File: config.mk
export PLATFORM = asap7
export DESIGN_NAME = operand_fetch
export DESIGN_NICKNAME = d
export VERILOG_FILES = /design/src/rtl/operand_fetch.sv
export SDC_FILE = /design/constraint.sdc
export NUM_CORES = 1
export LEC_CHECK = 0
export ABC_AREA = 1
export BUFFER_PORTS_ARGS = -buffer_cell BUFx2_ASAP7_75t_R
export CORE_MARGIN = 3
export CORE_UTILIZATION = 56
export CORNER = BC
export DETAILED_ROUTE_END_ITERATION = 16
export PLACE_DENSITY = 0.79
export SLEW_MARGIN = 10
export SYNTH_ARGS = -nofsm -noshare
export SYNTH_HDL_FRONTEND = slang
export SYNTH_SLANG_ARGS = --single-unit
export TNS_END_PERCENT = 50
File: constraint.sdc
# times in ps, capacitances in fF
create_clock -name clk -period 260 [get_ports clk]
set_input_delay 52 -clock clk [delete_from_list [all_inputs] [get_ports clk]]
set_output_delay 52 -clock clk [all_outputs]
set_load 0.5 [all_outputs]
File: src/rtl/operand_fetch.sv
// rtl/operand_fetch.sv - decode-side operand fetch with pending-write interlock
// Holds the register file, stalls RAW/WAW hazards and registers operands for execute.
module operand_fetch #(
  parameter int DW   = 20,
  parameter int NREG = 16
) (
  input  logic          clk,
  input  logic          rst,
  input  logic          in_valid,
  output logic          in_ready,
  input  logic [DW-1:0] ins,
  input  logic          wb_rw,
  input  logic [3:0]    wb_dest,
  input  logic [DW-1:0] wb_data,
  output logic          out_valid,
  input  logic          out_ready,
  output logic [DW-1:0] out_ins,
  output logic [DW-1:0] out_a,
  output logic [DW-1:0] out_b,
  output logic [3:0]    out_dest,
  output logic          out_rtype,
  output logic          out_lw
);

  localparam int AW = 4;

  localparam logic [3:0] OP_RTYPE = 4'h0;
  localparam logic [3:0] OP_LW    = 4'h1;
  localparam logic [3:0] OP_SW    = 4'h2;

  logic [DW-1:0]   regs_q [NREG];
  logic [DW-1:0]   regs_d [NREG];
  logic [NREG-1:0] pend_q, pend_d;
  logic [NREG-1:0] clr_vec, set_vec, eff;

  logic            out_valid_q, out_valid_d;
  logic [DW-1:0]   out_ins_q, out_ins_d;
  logic [DW-1:0]   out_a_q, out_a_d;
  logic [DW-1:0]   out_b_q, out_b_d;
  logic [AW-1:0]   out_dest_q, out_dest_d;
  logic            out_rtype_q, out_rtype_d;
  logic            out_lw_q, out_lw_d;

  logic [3:0]      op;
  logic [AW-1:0]   rs, rt, rd, dest;
  logic            reads_rt;
  logic            hazard;
  logic            accept;
  logic [DW-1:0]   rs_val, rt_val;

  always_comb begin
    op = ins[19:16];
    rs = ins[15:12];
    rt = ins[11:8];
    rd = ins[7:4];
    reads_rt = (op == OP_RTYPE) || (op == OP_SW);
    case (op)
      OP_RTYPE: dest = rd;
      OP_SW:    dest = '0;
      default:  dest = rt;
    endcase
  end

  // Same-cycle writeback bypasses the array so a retiring producer unblocks its consumer.
  always_comb begin
    rs_val = regs_q[rs];
    if (rs == '0) begin
      rs_val = '0;
    end else if (wb_rw && (wb_dest == rs)) begin
      rs_val = wb_data;
    end
    rt_val = regs_q[rt];
    if (rt == '0) begin
      rt_val = '0;
    end else if (wb_rw && (wb_dest == rt)) begin
      rt_val = wb_data;
    end
  end

  always_comb begin
    for (int i = 0; i < NREG; i++) begin
      clr_vec[i] = wb_rw && (wb_dest == AW'(i));
    end
    eff    = pend_q & ~clr_vec;
    eff[0] = 1'b0;
    hazard = in_valid && (eff[rs] || (reads_rt && eff[rt]) || eff[dest]);
  end

  assign in_ready = !hazard && (!out_valid_q || out_ready);
  assign accept   = in_valid && in_ready;

  // Set is OR-ed after the clear so a new claim wins over a same-index retire.
  always_comb begin
    for (int i = 0; i < NREG; i++) begin
      set_vec[i] = accept && (dest != '0) && (dest == AW'(i));
    end
    pend_d = (pend_q & ~clr_vec) | set_vec;
  end

  always_comb begin
    regs_d = regs_q;
    if (wb_rw && (wb_dest != '0)) begin
      regs_d[wb_dest] = wb_data;
    end
  end

  always_comb begin
    out_valid_d = out_valid_q;
    out_ins_d   = out_ins_q;
    out_a_d     = out_a_q;
    out_b_d     = out_b_q;
    out_dest_d  = out_dest_q;
    out_rtype_d = out_rtype_q;
    out_lw_d    = out_lw_q;
    if (accept) begin
      out_valid_d = 1'b1;
      out_ins_d   = ins;
      out_a_d     = rs_val;
      out_b_d     = rt_val;
      out_dest_d  = dest;
      out_rtype_d = (op == OP_RTYPE);
      out_lw_d    = (op == OP_LW);
    end else if (out_ready) begin
      out_valid_d = 1'b0;
    end
  end

  always_ff @(posedge clk) begin
    if (rst) begin
      pend_q      <= '0;
      out_valid_q <= 1'b0;
      out_ins_q   <= '0;
      out_a_q     <= '0;
      out_b_q     <= '0;
      out_dest_q  <= '0;
      out_rtype_q <= 1'b0;
      out_lw_q    <= 1'b0;
      for (int i = 0; i < NREG; i++) begin
        regs_q[i] <= '0;
      end
    end else begin
      pend_q      <= pend_d;
      out_valid_q <= out_valid_d;
      out_ins_q   <= out_ins_d;
      out_a_q     <= out_a_d;
      out_b_q     <= out_b_d;
      out_dest_q  <= out_dest_d;
      out_rtype_q <= out_rtype_d;
      out_lw_q    <= out_lw_d;
      for (int i = 0; i < NREG; i++) begin
        regs_q[i] <= regs_d[i];
      end
    end
  end

  assign out_valid = out_valid_q;
  assign out_ins   = out_ins_q;
  assign out_a     = out_a_q;
  assign out_b     = out_b_q;
  assign out_dest  = out_dest_q;
  assign out_rtype = out_rtype_q;
  assign out_lw    = out_lw_q;

endmodule
==> key figures, run 1 <==
Synth
  • Seq/Total Area, Yosys: 34.4%
  • Number of synthesized register bits: 382
  • Post-synth cell types: 30
  • Warnings from Yosys: 1
  • Mean post-synth cell area: about 0.12 µm²
  • Most used flip-flop cell after synthesis: DFFHQNx1
  • Fraction of registers with async set/reset: 0%
  • Mapped Area: 324 µm²
  • Post-Synthesis Cells: 2633
  • Net count after synthesis: 2682

Floorplan
  • CORE AREA: 570 µm²
  • Die Area: 902 µm²
  • Row count: 88
  • Die Span Y: 30.0 µm
  • Starting Density: 56.8%
  • Io pins: 117
  • Die Wd: 30.0 µm

Setup path
  • CP Max Fanout: 4
  • Worst path slowest cell: DFFHQNx1
  • Crit Path Class: register to output pin
  • Most used cell along the critical path: NAND2x1
  • CP Data Arrival Time: ~240 ps
  • Critical Path RT: around 210 ps
  • Endpoint class of the critical path: output pin
  • Crit-path cells: INVx1, OAI21x1, AOI21x1, NAND2x1, NAND2x1, NAND2x1, NAND2x1, AOI21x1, NAND2x2, AOI21x1, BUFx3
  • WP buf/inv: 2
  • Critical path's largest stage delay: roughly 36 ps
  • CP delay by family, top: simple AND/OR/NAND/NOR gates
  • Worst setup SP type: register

Route
  • Top layer in use: M7
  • Drt wl/cell: 3.11 µm
  • DRT iter0 DRCs: 873
  • Total wire length: roughly 9 mm
  • M3 routed wirelength: between 4 and 5 mm
  • M2 wire length: 2.84 mm
  • WL M4: between 1 and 1.5 mm
  • Vias: 26455
  • Detailed-route DRC error count: 0
  • Post-route antenna net violation count: 0
  • Drt pass-1 iters: 4
  • Vias per cell: between 9 and 10

Timing
  • Fin. max-slew vios: 0
  • Final Cycle Share: 112%
  • Setup Skew: 7.72 ps
  • Clock period minus worst slack: roughly 290 ps
  • Final WS setup: -30.2 ps
  • Slew Limit Headroom: a little under three fifths
  • Tightest Pin Transition: around 140 ps
  • Fmax: between 3 and 4 GHz
  • RSZ-0062 raised after global routing: yes
  • Hold Fails Final Rpt: 0
  • Setup Viol. Count Final: 1

Layout
  • Layout cell share with drive strength beyond 1: 30.4%
  • Fin nets: roughly 2800
  • Filler instances: 2747
  • Post-Route Utilization: 61.0%
  • Area grow syn2layout: 7.38%
  • Ant. Diodes: 0

Global route
  • GRT Util Overall: 11.5%
  • Largest net degree at the start of global routing: 63
  • Gr ovfl total: 0
  • Global-route wire length before repair: 13.2 mm
  • Vias in the first global route: 23011

Clock tree
  • TritonCTS clock tree: built
  • TritonCTS buffer count: 20
  • Htree depth: 1
  • Reg clk slew, reported paths: approximately 15 ps
  • Clock sink count: 382
  • Clock buffer depth: 3
  • CTS root buffer: BUFx8
  • Worst-Skew Late Latency: just over 70 ps

Worst hold path
  • Min-Delay Path Class: input pin to register

Run status
  • Outcome: finished, violations left
  • Failing checks: setup timing

Pwr
  • Leak: about 220 nW
  • Peak supply drop: around 6000 µV
  • Tot Pwr: 4.92 mW
  • PwrDens: 14200 nW/µm²

Run
  • Maxcap violations: 0

Placed design
  • Placer's final routability congestion estimate: around 0.62
  • Buffers on Ports: roughly 120
  • Post-DP HPWL: 6.06 mm
registers in the layout (all words and copies together), names as in the netlist:
signal,count
out_ins,20
out_rtype,1
regs_q,300
out_a,20
out_valid,1
out_lw,1
out_dest,4
out_b,20
pend_q,15
cells in the mapped netlist (6+ instances only):
library cell / n / area share, %
AND2x2: 14 / 0.38
AO21x1: 262 / 7.1
AO221x1: 102 / 4.6
AO32x1: 35 / 1.3
AOI21x1: 150 / 5.4
AOI221x1: 44 / 2.8
BUFx2: 245 / 5.5
BUFx3: 9 / 0.24
DFFHQNx1: 382 / 34
INVx1: 324 / 4.4
INVx2: 7 / 0.13
NAND2x1: 449 / 12
NAND2x2: 7 / 0.32
NAND3x1: 18 / 0.89
NOR2x1: 53 / 1.4
OA211x2: 309 / 11
OA21x2: 104 / 3.3
OAI21x1: 91 / 3.3
XOR2x2: 6 / 0.30
worst register-to-register path, delay by kind of cell (launching register included):
| family | cells | stage delay [ps] |
|---|---|---|
| buffers and inverters | 5 | 86 |
| AOI/OAI and AO/OA | 6 | 68 |
| and+or+nand+nor | 4 | 47 |
| DFF | 1 | 37 |
layout make-up:
cell class,count,area (µm²),share of cell area (%)
Clock inverter,1,0.0729,0.0210
Clock buffer,29,7.17,2.06
Tap cell,176,5.13,1.48
Inverter,331,14.8,4.26
Sequential cell,382,111,32.1
Timing Repair Buffer,332,30.5,8.79
Multi-Input combinational cell,1660,178,51.3
metrics by stage:
stage / TNS, ps / hold slack (ps) / instances / area, µm² / setup WS, ps
2_1_floorplan: -1230 / 43.0 / 2633 / 325 / -17.6
3_3_place_gp: -2899 / 45.8 / 2872 / 339 / -39.3
3_5_place_dp: -3234 / 46.4 / 2872 / 339 / -45.0
4_1_cts: -30.8 / 2.20 / 2909 / 347 / -30.8
5_1_grt: -42.9 / 2.68 / 2911 / 347 / -39.6
6_report: -30.2 / 3.65 / 2911 / 347 / -30.2
kinds of logic (layout without fill, tap and decap cells):
| group | count (synthesis) | after routing | share of synthesized area, % |
|---|---|---|---|
| XOR/XNOR | 8 | 8 | 0.397 |
| flip-flops | 382 | 382 | 34.4 |
| AO/OA/AOI/OAI | 1100 | 1100 | 39.0 |
| buffers and inverters | 591 | 693 | 10.5 |
| AND/OR/NAND/NOR | 552 | 552 | 15.7 |
layer usage:
metal | track usage [%] | up-vias
M1 | - | 9303
M2 | 25.6 | 14136
M3 | 23.8 | 2625
M4 | 3.20 | 363
M5 | 2.84 | 24
M6 | 0 | 4
M7 | 0 | -
where the power goes:
group          switching (mW)  total [mW]  internal (mW)
Combinational           0.587        1.01          0.420
Sequential             0.0469        2.38           2.33
Clock                   0.772        1.53          0.762
Total                    1.41        4.92           3.51
cell usage in the layout, fill, tap and decap left out, types with 2 or more instances in the layout:
cell type	Yosys	layout
INVx3	0	5
BUFx2	245	126
AO221x1	102	102
BUFx6f	3	53
AOI21x1	150	150
AO32x1	35	35
DFFHQNx1	382	382
NOR2x1	53	51
AND2x2	14	14
NOR2x2	3	5
AND2x4	2	2
INVx1	324	313
AOI22x1	3	3
OA211x2	309	309
INVx2	7	14
NAND3x1	18	18
BUFx4f	3	3
BUFx16f	0	18
AO21x1	262	262
XNOR2x2	2	2
NAND2x2	7	8
OAI21x1	91	91
BUFx8	0	3
OR5x1	2	2
OA21x2	104	104
BUFx3	9	156
AOI221x1	44	44
NAND2x1	449	448
XOR2x2	6	6
what timing repair did:
item / in CTS / in global routing
hold buffers: 7 / 0
hold endpoints to repair: 7 / 0
pin swaps: 5 / 3
setup buffers: 1 / 2
resized for setup: 3 / 1
endpoints found under the setup margin: 1 / 2
worst paths after layout:
kind,from,end,slack (ps),cells after the start
max reg2reg,pend_q[3],out_b[10],8,15
max,pend_q[10],in_ready,-30,11
min reg2reg,out_b[2],out_b[2],46,3
min,ins[1],out_ins[1],4,4
No activity file was read; power rests on OpenSTA's default activity.
==> inputs of run 2 (changes only) <==
- PLACE_DENSITY: 0.79 -> default
- PLACE_DENSITY_LB_ADDON: default -> 0.1
==> run 2 against run 1 <==
  * The run still ends with setup timing unresolved
  * Sequential share of layout area shrank 0.37 points
  * Non-clock buffer count grew 14
  * Sequential power is essentially flat
  * Highest routed layer unchanged
==> key figures, run 2 (same netlist as run 1, synthesis figures left out) <==
Global route
  • Vias in the first global route: 22710
  • Gr ovfl total: 0
  • GRT Util Overall: 12.2%
  • Global-route wire length before repair: 13.8 mm
  • Largest net degree at the start of global routing: 52

Floorplan
  • CORE AREA: 570 µm²
  • Die Wd: around 30 µm
  • Io pins: around 120
  • Die Span Y: 30.0 µm
  • Die Area: about 900 µm²
  • Starting Density: 56.8%
  • Row count: 88

Layout
  • Ant. Diodes: 0
  • Max reg flops: 300
  • Commonest cells after routing, fill and taps aside: NAND2x1 (448), DFFHQNx1 (382), INVx1 (314)
  • Layout cell share with drive strength beyond 1: 31.0%
  • Area grow syn2layout: 8.62%
  • Commonest non-fill, non-tap cell in the layout: NAND2x1
  • Top reg by flops: regs_q
  • Fin nets: 2792
  • Post-route cell area: 351 µm²

Route
  • Vias: around 26000
  • M3 routed wirelength: 4.54 mm
  • Vias per cell: 9.00
  • Total wire length: roughly 9.6 mm
  • M2 wire length: 3.29 mm
  • DRT iter0 DRCs: 742
  • Detailed-route DRC error count: 0
  • Drt wl/cell: roughly 3.3 µm
  • WL M4: 1.51 mm
  • Drt pass-1 iters: 7
  • Post-route antenna net violation count: 0

Setup path
  • Crit Path Class: register to output pin
  • CP Data Arrival Time: 241 ps
  • Critical path's largest stage delay: 39 ps
  • R2R Setup Slk: 10 ps
  • CP delay by family, top: simple AND/OR/NAND/NOR gates
  • WP buf/inv: 2
  • Worst path slowest cell: DFFHQNx1
  • Endpoint class of the critical path: output pin
  • CP Max Fanout: 4
  • Crit-path cells: INVx2, OAI21x1, OAI21x1, NOR2x1, NAND2x1, NAND2x1, NAND2x1, AOI21x1, NAND2x2, AOI21x1, BUFx3
  • Most used cell along the critical path: NAND2x1
  • Worst setup SP type: register
  • Critical Path RT: 208 ps

Run status
  • Failing checks: setup timing
  • Outcome: finished, violations left

Pwr
  • Part of the power in registers: between 40% and 50%
  • Switching part of the total: 29.1%
  • Peak supply drop: 5830 µV
  • NetSw: around 1.5 mW
  • Logic pwr share: 20.0%
  • Clock power frac: 33.6%
  • PwrDens: 14600 nW/µm²
  • Pint: 3.64 mW
  • Leak: about 220 nW

Placed design
  • Area after DPL: around 340 µm²
  • Place WS: -44.9 ps
  • Placer's final routability congestion estimate: 0.613
  • Buffers on Ports: 116
  • Post-DP HPWL: 6.36 mm

Timing
  • Final hold slack: 2.88 ps
  • Clock period minus worst slack: 293 ps
  • Setup Viol. Count Final: 1
  • Setup Skew: 8.32 ps
  • Setup_tns: -32.7 ps
  • Fmax: 3.42 GHz
  • Final WS setup: -32.7 ps
  • RSZ-0062 raised after global routing: yes
  • Slew Limit Headroom: a little under 60%
  • Final Cycle Share: 113%
  • Fin. max-slew vios: 0
  • Tightest Pin Transition: 131 ps
  • Hold Fails Final Rpt: 0

Worst hold path
  • Min-Delay Path Class: input pin to register

Clock tree
  • Reg clk slew, reported paths: 17 ps
  • TritonCTS clock tree: built
  • Clock buffer depth: 3
  • CTS root buffer: BUFx8
  • Htree depth: 1
  • Worst-Skew Late Latency: ~74 ps
  • Clock sink count: 382
  • TritonCTS buffer count: 22

Run
  • Maxcap violations: 0
-- run 2: cell count changes in the layout (fill, tap and decap cells not counted), moves of 2 or more --
cell | before | now
INVx3 | 5 | 7
BUFx16f | 18 | 20
INVx5 | 0 | 2
BUFx3 | 156 | 146
BUFx6f | 53 | 70
BUFx2 | 126 | 132
INVx6 | 0 | 2
-- run 2: layer usage --
metal,part of all wire [%],vias up,GRT usage (%)
M5,2.5,4,1.93
M2,34,14481,28.2
M7,0.021,-,0.0124
M3,47,2349,25.0
M6,0.021,2,0
M4,16,229,3.78
M1,-,9342,-
-- run 2: worst register-to-register path, stage delays in order, from the launching register on --
cell and delay [ps]:
DFFHQNx1 39, INVx2 10, OAI21x1 18, OAI21x1 14
NOR2x1 10, NAND2x1 11, NAND2x1 8, NAND2x1 11
AOI21x1 12, NAND2x2 12, BUFx3 17, NOR3x2 10
BUFx6f 21, BUFx6f 30, NAND3x1 12, AOI21x1 8
-- run 2: worst paths after layout --
kind                   start    endpoint  cells after the start
setup / recovery   pend_q[9]    in_ready                     11
setup reg to reg   pend_q[9]  pend_q[13]                     15
hold / removal        ins[5]  out_ins[5]                      4
hold reg to reg   out_ins[7]  out_ins[7]                      3
-- run 2: power groups by stage --
stage	clock network, mW	registers (mW)	logic [mW]
final	1.72	2.38	1.03
after global routing	1.78	2.38	1.06
after CTS	1.72	2.38	1.02
after detailed placement	0	2.45	1.01
after global placement	0	2.45	1.00
after floorplan	0	2.45	0.762
-- run 2: metrics by stage --
step | total power, mW | cells | utilization [%]
after floorplan | 3.21 | 2633 | -
after global placement | 3.45 | 2879 | 59.9
after detailed placement | 3.46 | 2879 | 59.9
after CTS | 5.12 | 2933 | 61.7
after global routing | 5.22 | 2934 | 61.7
final | 5.13 | 2934 | 61.7
-- run 2: final cells by class --
class | instances | area, µm²
flip-flops and latches | 382 | 111
multi-input cells | 1660 | 178
well taps | 176 | 5.13
clock buffers | 31 | 7.98
repair buffers | 346 | 32.8
clock inverters | 8 | 1.01
fillers | 2938 | 218
inverters | 331 | 14.8
-- run 2: repair_timing --
action,CTS,global route
endpoints found under the setup margin,1,2
resized for setup,2,0
pin swaps,5,1
setup buffers,2,1
hold buffers,14,0
hold endpoints to repair,10,0
==> inputs of run 3 (changes only) <==
- ABC_AREA: 1 -> 0
==> run 3 against run 2 <==
  * The flow still finishes with violations (setup timing)
  * Sequential share of layout area is 0.86 points lower
  * Clock skew is 0.76 ps lower
  * Hold slack better by 1.4 ps
  * Utilization is 0.10 points lower
  * Cell count is 4.8% higher
  * Via count is 4.7% higher
==> key figures, run 3 <==
Route
  • Drt wl/cell: ~3.1 µm
  • Drt pass-1 iters: 5
  • Vias: between 20000 and 30000
  • DRT iter0 DRCs: 861
  • Post-route antenna net violation count: 0
  • Vias per cell: 8.98
  • Detailed-route DRC error count: 0
  • Total wire length: 9.54 mm

Synth
  • Yosys top cell by area: DFFHQNx1
  • Post-synth cell types: 37
  • Fraction of registers with async set/reset: 0%
  • Synth cell count leaders: OA211x2 (604), NAND2x1 (471), DFFHQNx1 (382)
  • Net count after synthesis: 2857
  • Mapped Area: 335 µm²
  • Most used flip-flop cell after synthesis: DFFHQNx1
  • Mean post-synth cell area: 0.119 µm²
  • Post-Synthesis Cells: 2808
  • Top area cells in the synthesized netlist: DFFHQNx1 (33%), OA211x2 (21%), NAND2x1 (12%), BUFx2 (6.3%), OR3x1 (4.8%)
  • Most common cell in the netlist: OA211x2
  • Number of synthesized register bits: about 380
  • Warnings from Yosys: 1
  • Seq/Total Area, Yosys: 33.3%
  • Synth top area share: 33.3%

Layout
  • Area grow syn2layout: 7.92%
  • Multi-input gate area: 189 µm²
  • Layout cell share with drive strength beyond 1: between 30 and 40%
  • Max reg flops: 300
  • Ant. Diodes: 0
  • Top reg by flops: regs_q
  • Fin nets: between 2000 and 3000
  • Filler instances: 3128
  • Storage cell area: 111 µm²
  • Fin cells: 3076
  • Commonest cells after routing, fill and taps aside: OA211x2 (604), NAND2x1 (471), DFFHQNx1 (382)
  • Commonest non-fill, non-tap cell in the layout: OA211x2

Clock tree
  • Clock buffer depth: 3
  • CTS root buffer: BUFx8
  • Worst-Skew Late Latency: 77 ps
  • Clock sink count: 382
  • TritonCTS buffer count: 22
  • TritonCTS clock tree: built
  • Htree depth: 1
  • Reg clk slew, reported paths: 14 ps

Pwr
  • Leak: 253 nW
  • PwrDens: 14800 nW/µm²
  • Peak supply drop: roughly 7800 µV

Floorplan
  • CORE AREA: between 500 and 600 µm²
  • Die Area: 927 µm²
  • Io pins: 117
  • Die Span Y: 30.4 µm
  • Row count: 89
  • Die Wd: 30.4 µm
  • Starting Density: 57.1%

Setup path
  • Worst setup SP type: register
  • CP Max Fanout: 2
  • Critical Path RT: 208 ps
  • Crit Path Class: register to output pin
  • CP Data Arrival Time: 273 ps
  • Endpoint class of the critical path: output pin

Run status
  • Failing checks: setup timing
  • Outcome: finished, violations left

Timing
  • Fmax: 3.08 GHz
  • Clock period minus worst slack: 325 ps
  • Final WS setup: -64.9 ps
  • Final hold slack: 4.26 ps
  • Setup Viol. Count Final: 5
  • Tightest Pin Transition: 204 ps
  • RSZ-0062 raised after global routing: yes
  • Final Cycle Share: 125%
  • Setup Skew: 7.56 ps
  • Slew Limit Headroom: 36.1%
  • Fin. max-slew vios: 0
  • Hold Fails Final Rpt: 0

Global route
  • Vias in the first global route: 23294
  • Global-route wire length before repair: ~14 mm
  • Largest net degree at the start of global routing: 112
  • Gr ovfl total: 0
  • GRT Util Overall: 11.7%

Worst hold path
  • Min-Delay Path Class: input pin to register

Placed design
  • Buffers on Ports: 116
  • Post-DP HPWL: between 6 and 7 mm
  • Placed Cells: 3023
  • Place WS: -63.9 ps
  • Placer's final routability congestion estimate: 0.617

Run
  • Maxcap violations: 0
==> run 3: cell types whose count changed after synthesis, moves of 67 or more <==
cell	previous run	this run
OA211x2	309	604
OR3x1	0	184
AOI21x1	150	1
AO21x1	262	130
AND3x1	1	116
OA21x2	104	8
OAI21x1	91	13
OR2x2	0	69
INVx1	324	257
==> run 3: per-layer routing <==
layer	wire (µm)	track usage, %	part of all wire [%]	vias to the layer above
M7	0	0	0	-
M6	1	0	0.010	0
M5	303	2.37	3.2	8
M4	1340	3.47	14	250
M3	4540	23.6	48	2295
M2	3360	27.2	35	15084
M1	-	-	-	9998
==> run 3: power by group <==
part	total, mW	internal [mW]	switching, mW
clock network	1.89	1.02	0.866
logic	1.07	0.522	0.550
registers	2.38	2.33	0.0543
total	5.34	3.87	1.47
==> run 3: layout make-up <==
| class | count | area share (%) |
|---|---|---|
| multi-input cells | 1857 | 52.2 |
| flip-flops and latches | 382 | 30.8 |
| repair buffers | 362 | 9.55 |
| inverters | 258 | 3.15 |
| clock buffers | 31 | 2.51 |
| well taps | 178 | 1.44 |
| clock inverters | 8 | 0.279 |
==> run 3: cell families after synthesis <==
kind of cell    count (synthesis)  synth area share (%)
buf+inv                       569                  10.4
simple gates                 1000                  26.6
xor+xnor                        8                 0.383
flops                         382                  33.3
compound gates                849                  29.3
==> run 3: repair_timing <==
action / in CTS / in global routing
pin swaps: 2 / 6
resized for setup: 1 / 10
hold buffers: 8 / 0
setup buffers: 1 / 5
hold endpoints to repair: 8 / 0
setup endpoints to repair: 1 / 3
==> run 3: stage by stage <==
stage / TNS, ps / area, µm² / power, mW / util [%]
CTS: -68.2 / 361 / 5.33 / 61.5
finish: -68.3 / 361 / 5.34 / 61.6
global route: -74.4 / 361 / 5.43 / 61.6
floorplan: -3003 / 336 / 3.28 / -
detailed placement: -4804 / 350 / 3.51 / 59.6
global placement: -4612 / 350 / 3.50 / 59.6
==> run 3: worst paths after layout <==
| kind | from | to | slack, ps | cells past startpoint |
|---|---|---|---|---|
| max | pend_q[15] | in_ready | -65 | 8 |
| min | ins[16] | out_ins[16] | 4 | 2 |
| max reg2reg | pend_q[12] | out_b[18] | -0.7 | 10 |
| min reg2reg | pend_q[1] | pend_q[1] | 49 | 2 |
==> run 3: worst max-delay path, cell delays in order (launching register included) <==
cell	delay, ps
DFFHQNx1	42
OR3x1	22
OA211x2	26
OR5x1	27
OA31x2	22
OR2x2	17
AO21x1	14
AND2x2	15
BUFx3	12
